[src/rtl/word_serializer_pkg.sv]
// -----------------------------------------------------------------------------
// word_serializer_pkg
// Shared definitions for the word serializer slice: the frame FSM state type,
// the line levels driven in the idle/start/stop portions of a frame, and the
// parity helper.
//
// Build option: WORD_SERIALIZER_PARITY_EN adds the PARITY state to the enum.
// -----------------------------------------------------------------------------
package word_serializer_pkg;

    typedef enum logic [2:0] {
        IDLE   = 3'd0,
        START  = 3'd1,
        DATA   = 3'd2,
`ifdef WORD_SERIALIZER_PARITY_EN
        PARITY = 3'd3,
`endif
        STOP   = 3'd4
    } ws_state_e;

    // Line level on dout for the framing portions of the serial stream
    localparam logic LINE_IDLE  = 1'b1;
    localparam logic LINE_START = 1'b0;
    localparam logic LINE_STOP  = 1'b1;

    // Even parity bit: XOR of all payload bits. Payloads are at most 32 bits
    // wide, so callers zero-extend; the extra zeros do not change the XOR.
    function automatic logic even_parity(input logic [31:0] word);
        return ^word;
    endfunction

endpackage

[src/rtl/piso_shift_reg.sv]
// -----------------------------------------------------------------------------
// piso_shift_reg
// Parallel-in, serial-out shift register. A load captures a whole word; each
// shift moves the word one place to the right so the next bit appears at lsb.
//
// Ports:
//   clk        rising-edge clock
//   areset     asynchronous active-high reset, clears the register
//   load       capture load_data (wins over shift)
//   shift      shift right by one, zero fill from the top
//   load_data  parallel word, WIDTH bits
//   lsb        current least-significant bit (next serial bit)
// -----------------------------------------------------------------------------
module piso_shift_reg
    import word_serializer_pkg::*;
#(
    parameter int WIDTH = 8
) (
    input  logic             clk,
    input  logic             areset,
    input  logic             load,
    input  logic             shift,
    input  logic [WIDTH-1:0] load_data,
    output logic             lsb
);

    logic [WIDTH-1:0] sr_q;

    always_ff @(posedge clk or posedge areset) begin
        if (areset) begin
            sr_q <= '0;
        end else if (load) begin
            sr_q <= load_data;
        end else if (shift) begin
            sr_q <= {1'b0, sr_q[WIDTH-1:1]};
        end
    end

    assign lsb = sr_q[0];

endmodule

[src/rtl/word_serializer.sv]
// -----------------------------------------------------------------------------
// word_serializer
// Serializes a WIDTH-bit word onto a single line as a frame:
//   start bit (0), WIDTH data bits LSB first, [even parity bit], stop bit (1).
// A new word may be accepted in IDLE or in the STOP cycle; accepting in STOP
// chains frames back to back with no idle bit between them.
//
// Build option: WORD_SERIALIZER_PARITY_EN inserts a PARITY state between DATA
// and STOP carrying the even parity of the payload. Without it the parity
// state and its register do not exist.
//
// Ports:
//   clk        rising-edge clock
//   areset     asynchronous active-high reset, aborts any frame in progress
//   in_data    parallel word to serialize (WIDTH bits)
//   in_valid   in_data is valid
//   in_ready   a word can be accepted this cycle (IDLE or STOP)
//   dout       registered serial line
//   busy       a frame is in progress (state other than IDLE)
//   done       one-cycle pulse during the stop bit
// -----------------------------------------------------------------------------
module word_serializer
    import word_serializer_pkg::*;
#(
    parameter int WIDTH = 8
) (
    input  logic             clk,
    input  logic             areset,
    input  logic [WIDTH-1:0] in_data,
    input  logic             in_valid,
    output logic             in_ready,
    output logic             dout,
    output logic             busy,
    output logic             done
);

    localparam int               CNT_W    = $clog2(WIDTH) + 1;
    localparam logic [CNT_W-1:0] LAST_BIT = CNT_W'(WIDTH);
    localparam logic [CNT_W-1:0] CNT_ONE  = {{(CNT_W-1){1'b0}}, 1'b1};

    ws_state_e        state;
    logic [CNT_W-1:0] bit_cnt;
    logic             dout_q;
    logic             done_q;
    logic             accept;
    logic             shift_en;
    logic             sr_lsb;

    assign in_ready = (state == IDLE) || (state == STOP);
    assign accept   = in_valid && in_ready;
    assign busy     = (state != IDLE);
    assign dout     = dout_q;
    assign done     = done_q;

    // bit_cnt counts data bits already placed on dout. The register shifts in
    // the same cycle a bit is moved to dout, so sr_lsb always holds the next
    // bit; no shift once the last bit is out.
    assign shift_en = (state == START) || ((state == DATA) && (bit_cnt != LAST_BIT));

    piso_shift_reg #(
        .WIDTH (WIDTH)
    ) u_piso (
        .clk       (clk),
        .areset    (areset),
        .load      (accept),
        .shift     (shift_en),
        .load_data (in_data),
        .lsb       (sr_lsb)
    );

`ifdef WORD_SERIALIZER_PARITY_EN
    // Parity is taken from the word at acceptance, so later in_data changes
    // cannot disturb it.
    logic par_q;

    always_ff @(posedge clk or posedge areset) begin
        if (areset) begin
            par_q <= 1'b0;
        end else if (accept) begin
            par_q <= even_parity(32'(in_data));
        end
    end
`endif

    // Frame FSM: state, bit counter and the registered line outputs
    always_ff @(posedge clk or posedge areset) begin
        if (areset) begin
            state   <= IDLE;
            bit_cnt <= '0;
            dout_q  <= LINE_IDLE;
            done_q  <= 1'b0;
        end else begin
            done_q <= 1'b0;
            unique case (state)
                IDLE, STOP: begin
                    if (accept) begin
                        state   <= START;
                        bit_cnt <= '0;
                        dout_q  <= LINE_START;
                    end else begin
                        state  <= IDLE;
                        dout_q <= LINE_IDLE;
                    end
                end
                START: begin
                    state   <= DATA;
                    dout_q  <= sr_lsb;
                    bit_cnt <= bit_cnt + CNT_ONE;
                end
                DATA: begin
                    if (bit_cnt != LAST_BIT) begin
                        dout_q  <= sr_lsb;
                        bit_cnt <= bit_cnt + CNT_ONE;
                    end else begin
`ifdef WORD_SERIALIZER_PARITY_EN
                        state  <= PARITY;
                        dout_q <= par_q;
`else
                        state  <= STOP;
                        dout_q <= LINE_STOP;
                        done_q <= 1'b1;
`endif
                    end
                end
`ifdef WORD_SERIALIZER_PARITY_EN
                PARITY: begin
                    state  <= STOP;
                    dout_q <= LINE_STOP;
                    done_q <= 1'b1;
                end
`endif
                default: begin
                    state  <= IDLE;
                    dout_q <= LINE_IDLE;
                end
            endcase
        end
    end

endmodule

[config.mk]
export PLATFORM = ihp-sg13g2
export DESIGN_NAME = word_serializer
export DESIGN_NICKNAME = d
export VERILOG_FILES = /design/src/rtl/word_serializer_pkg.sv /design/src/rtl/piso_shift_reg.sv /design/src/rtl/word_serializer.sv
export SDC_FILE = /design/constraint.sdc
export NUM_CORES = 1
export LEC_CHECK = 0
export BUFFER_PORTS_ARGS = -buffer_cell sg13g2_buf_2
export CORE_AREA = 22 22 85 88
export DETAILED_ROUTE_END_ITERATION = 16
export DIE_AREA = 0 0 107 110
export PLACE_DENSITY_LB_ADDON = 0.12
export SETUP_SLACK_MARGIN = 0.05
export SYNTH_ARGS = -nofsm -noshare
export SYNTH_HDL_FRONTEND = slang
export SYNTH_SLANG_ARGS = --single-unit
[constraint.sdc]
create_clock -name clk -period 2.6 [get_ports clk]
set_clock_uncertainty 0.05 [all_clocks]
set_input_delay 0.13 -clock clk [delete_from_list [all_inputs] [get_ports clk]]
set_output_delay 0.13 -clock clk [all_outputs]
set_load 0.05 [all_outputs]
==> flow_metrics.py <==
metrics = {
    "critical_path": {
        "crit_path_max_incr_delay_ps": 240,
        "r2r-start": "bit_cnt[0]",
        "end_kind": "flip-flop",
        "worstSetupStartpointType": "flip-flop",
        "rr_worst_depth": 6,
        "cp_data_required_time_ps": 2630,
        "startpoint": "bit_cnt[0]",
        "rrSetupSlack_ps": 1290,
        "cp_slowest_cell": "dfrbpq_1",
        "cp_data_arrival_time_ps": 1340,
        "critPathMaxFanout": 8,
        "critical_path_class": "flip-flop to flip-flop",
        "r2r_end": "u_piso.sr_q[4]",
        "cpMostUsedCell": "mux2_1",
        "path_cells": "or4_1, a21oi_2, buf_1, inv_4, mux2_1, mux2_1",
    },
    "global_routing": {
        "grt-ovfl-total": 0,
        "grt_pass1_vias": 570,
        "grt_max_degree": 9,
        "antenna_found_initial": 0,
        "grt_pass1_wl_um": 3640,
        "grt_usage_pct": 3.12,
    },
    "synthesis": {
        "syn-cell-area_um2": 1450,
        "yosysMostFrequentCell": "dfrbpq_1",
        "synth_cells": 68,
        "synth_simple_gate_area_share_pct": 11.6,
        "synth_compound_area_share_pct": 7.13,
        "synth_comb_area_leader": "multiplexers",
        "yosys.cell_types.count": 21,
        "synth_top_area_share_pct": 57.4,
        "synth_area_leaders": "dfrbpq_1, mux2_1, o21ai_1",
        "syn-num-nets": 79,
        "ys_warn_count": 1,
        "avgSynthCellArea_um2": 21.3,
        "synthXorXnorAreaFrac_pct": 1.00,
        "synthFlopType": "dfrbpq_1",
        "synth_seq_area_share_pct": 57.4,
        "ys_ff_latch": 17,
        "synth_top_area_cell": "dfrbpq_1",
        "synth_common_cells": "dfrbpq_1, mux2_1, o21ai_1",
        "synth.area.mux_share_pct": 17.5,
    },
    "floorplan": {
        "taps": 0,
        "die-area_um2": 11800,
        "boundaryPins": 15,
        "die_x_um": 107,
        "rows": 17,
        "initial_core_util_pct": 35.9,
        "core_um2": 4040,
        "die_h_um": 110,
    },
    "clocking": {
        "cts_root_buf": "buf_2",
        "clk_latency_ps": 190,
        "cts.repair.resized": 0,
        "cts_inserted_buffers": 5,
        "clk_pin_slew_ps": 60,
        "cts_sinks": 17,
        "cts_buffer_depth": 2,
        "cts_tree": "done",
        "cts_setup_buffers": 0,
        "cts-hold-fix-buffers": 0,
        "htreeDepth": 2,
    },
    "drt": {
        "avgRoutedWirePerCell_um": 24.4,
        "num_vias": 515,
        "vias_per_cell": 5.60,
        "drt_pass1_iterations": 2,
        "metal2Wirelength_um": 1310,
        "drc": 0,
        "metal4_length_um": 0,
        "postRouteAntennaNets": 0,
        "finalWirelength_um": 2240,
        "route.metal3.wl_um": 935,
        "initialDrtViolationCount": 59,
    },
    "place": {
        "placed_cell_area_um2": 1570,
        "gp_congestion": 0.474,
        "pre_cts_slack_ps": 1310,
        "hpwl_um": 1670,
        "port-buffer-count": 14,
    },
    "power_and_ir_drop": {
        "p_sw_share_pct": 26.9,
        "powerDensity_nw_per_um2": 595,
        "seq_power_share_pct": 55.1,
        "ir_drop_mv": 2.08,
        "p_leak_uw": 0.156,
        "power.switching_uw": 261,
        "p_comb_share_pct": 34.2,
        "p_int_uw": 712,
        "clkPwrFrac_pct": 10.6,
    },
    "sta": {
        "finalSetupTns_ps": 0,
        "setup_viol": 0,
        "worst_slack_ps": 1290,
        "tightest_slew_ps": 233,
        "period_share_pct": 50.3,
        "period_needed_ps": 1310,
        "fmax_mhz": 764,
        "drv_fanout": 0,
        "timing.slew.headroom_pct": 90.7,
        "holdWs_ps": 59.7,
        "timing_hold_violations_final": 0,
        "rsz0062_at_grt": "false",
        "slew_viol_final": 0,
    },
    "final_layout": {
        "antenna_cells": 0,
        "fillers": 256,
        "area_growth_pct": 12.8,
        "final_core_util_pct": 40.5,
        "finalInstanceArea_um2": 1630,
        "layout.nets": 102,
        "final_layout_size_suffix_gt1_share_pct": 25.0,
    },
    "min_path": {
        "hold_depth": 3,
        "hp-start": "in_data[7]",
        "hp-class": "input port to flip-flop",
        "min_to": "u_piso.sr_q[7]",
    },
    "run_status": {
        "status": "finished, final reports clean",
    },
    "run": {
        "cap_viol_max_count": 0,
    },
}
[power groups by stage]
stage	clock network, uW	registers, uW	logic (uW)
detailed placement	0	544	334
global placement	0	544	335
CTS	105	539	338
global route	118	546	364
floorplan	0	532	295
finish	104	536	333
[through the flow]
step | instances | power [uW]
5_1_grt | 92 | 1030
4_1_cts | 92 | 982
6_report | 92 | 973
3_5_place_dp | 84 | 878
2_1_floorplan | 68 | 827
3_3_place_gp | 84 | 879
[flip-flops by register name (all words and copies together) (netlist names)]
name	flops
u_piso.sr_q	8
bit_cnt	4
state	3
done	1
dout	1
[metal layers]
| layer | global-route usage, % | share of wire (%) | up-vias |
|---|---|---|---|
| Metal5 | 0 | 0 | - |
| Metal4 | 0 | 0 | 0 |
| Metal3 | 4.65 | 42 | 0 |
| Metal2 | 8.21 | 58 | 224 |
| Metal1 | - | - | 291 |
[worst max-delay path: cells and delay by family, from the launching register on]
kind | cells | cell delay, ps
AOI/OAI and AO/OA | 1 | 130
and+or+nand+nor | 1 | 240
buffers and inverters | 2 | 300
DFF | 1 | 240
muxes | 2 | 240
[worst max-delay path by stage]
| stage | to | slack [ps] | cells past startpoint |
|---|---|---|---|
| after global routing | u_piso.sr_q[4] | 1180 | 6 |
| after CTS | u_piso.sr_q[4] | 1280 | 6 |
| final | u_piso.sr_q[4] | 1290 | 6 |
| after global placement | u_piso.sr_q[5] | 1330 | 7 |
| after detailed placement | u_piso.sr_q[4] | 1310 | 7 |
| after floorplan | u_piso.sr_q[2] | 1320 | 4 |
[cell type report]
type	count	area, um^2	area share (%)
flip-flops and latches	17	833	50.9
multi-input cells	43	541	33.1
repair buffers	18	156	9.54
clock buffers	5	45.4	2.77
inverters	6	43.5	2.66
clock inverters	3	16.3	0.999
[cells in the final DEF (no fill, tap or decap)]
master	n
a21o_1	1
a21oi_1	1
a21oi_2	1
a22oi_1	2
and3_1	1
buf_1	4
buf_2	19
dfrbpq_1	17
inv_1	7
inv_4	2
mux2_1	14
nand2_1	3
nand2b_1	4
nand3_1	3
nand3b_1	1
nor2_1	2
nor2_2	1
nor2b_1	2
o21ai_1	5
or4_1	1
xnor2_1	1
[kinds of logic after synthesis]
group                  Yosys count
flip-flops                      17
AO/OA/AOI/OAI                   10
AND/OR/NAND/NOR                 18
multiplexers                    14
XOR/XNOR                         1
buffers and inverters            8
(Power assumes the default switching activity.)
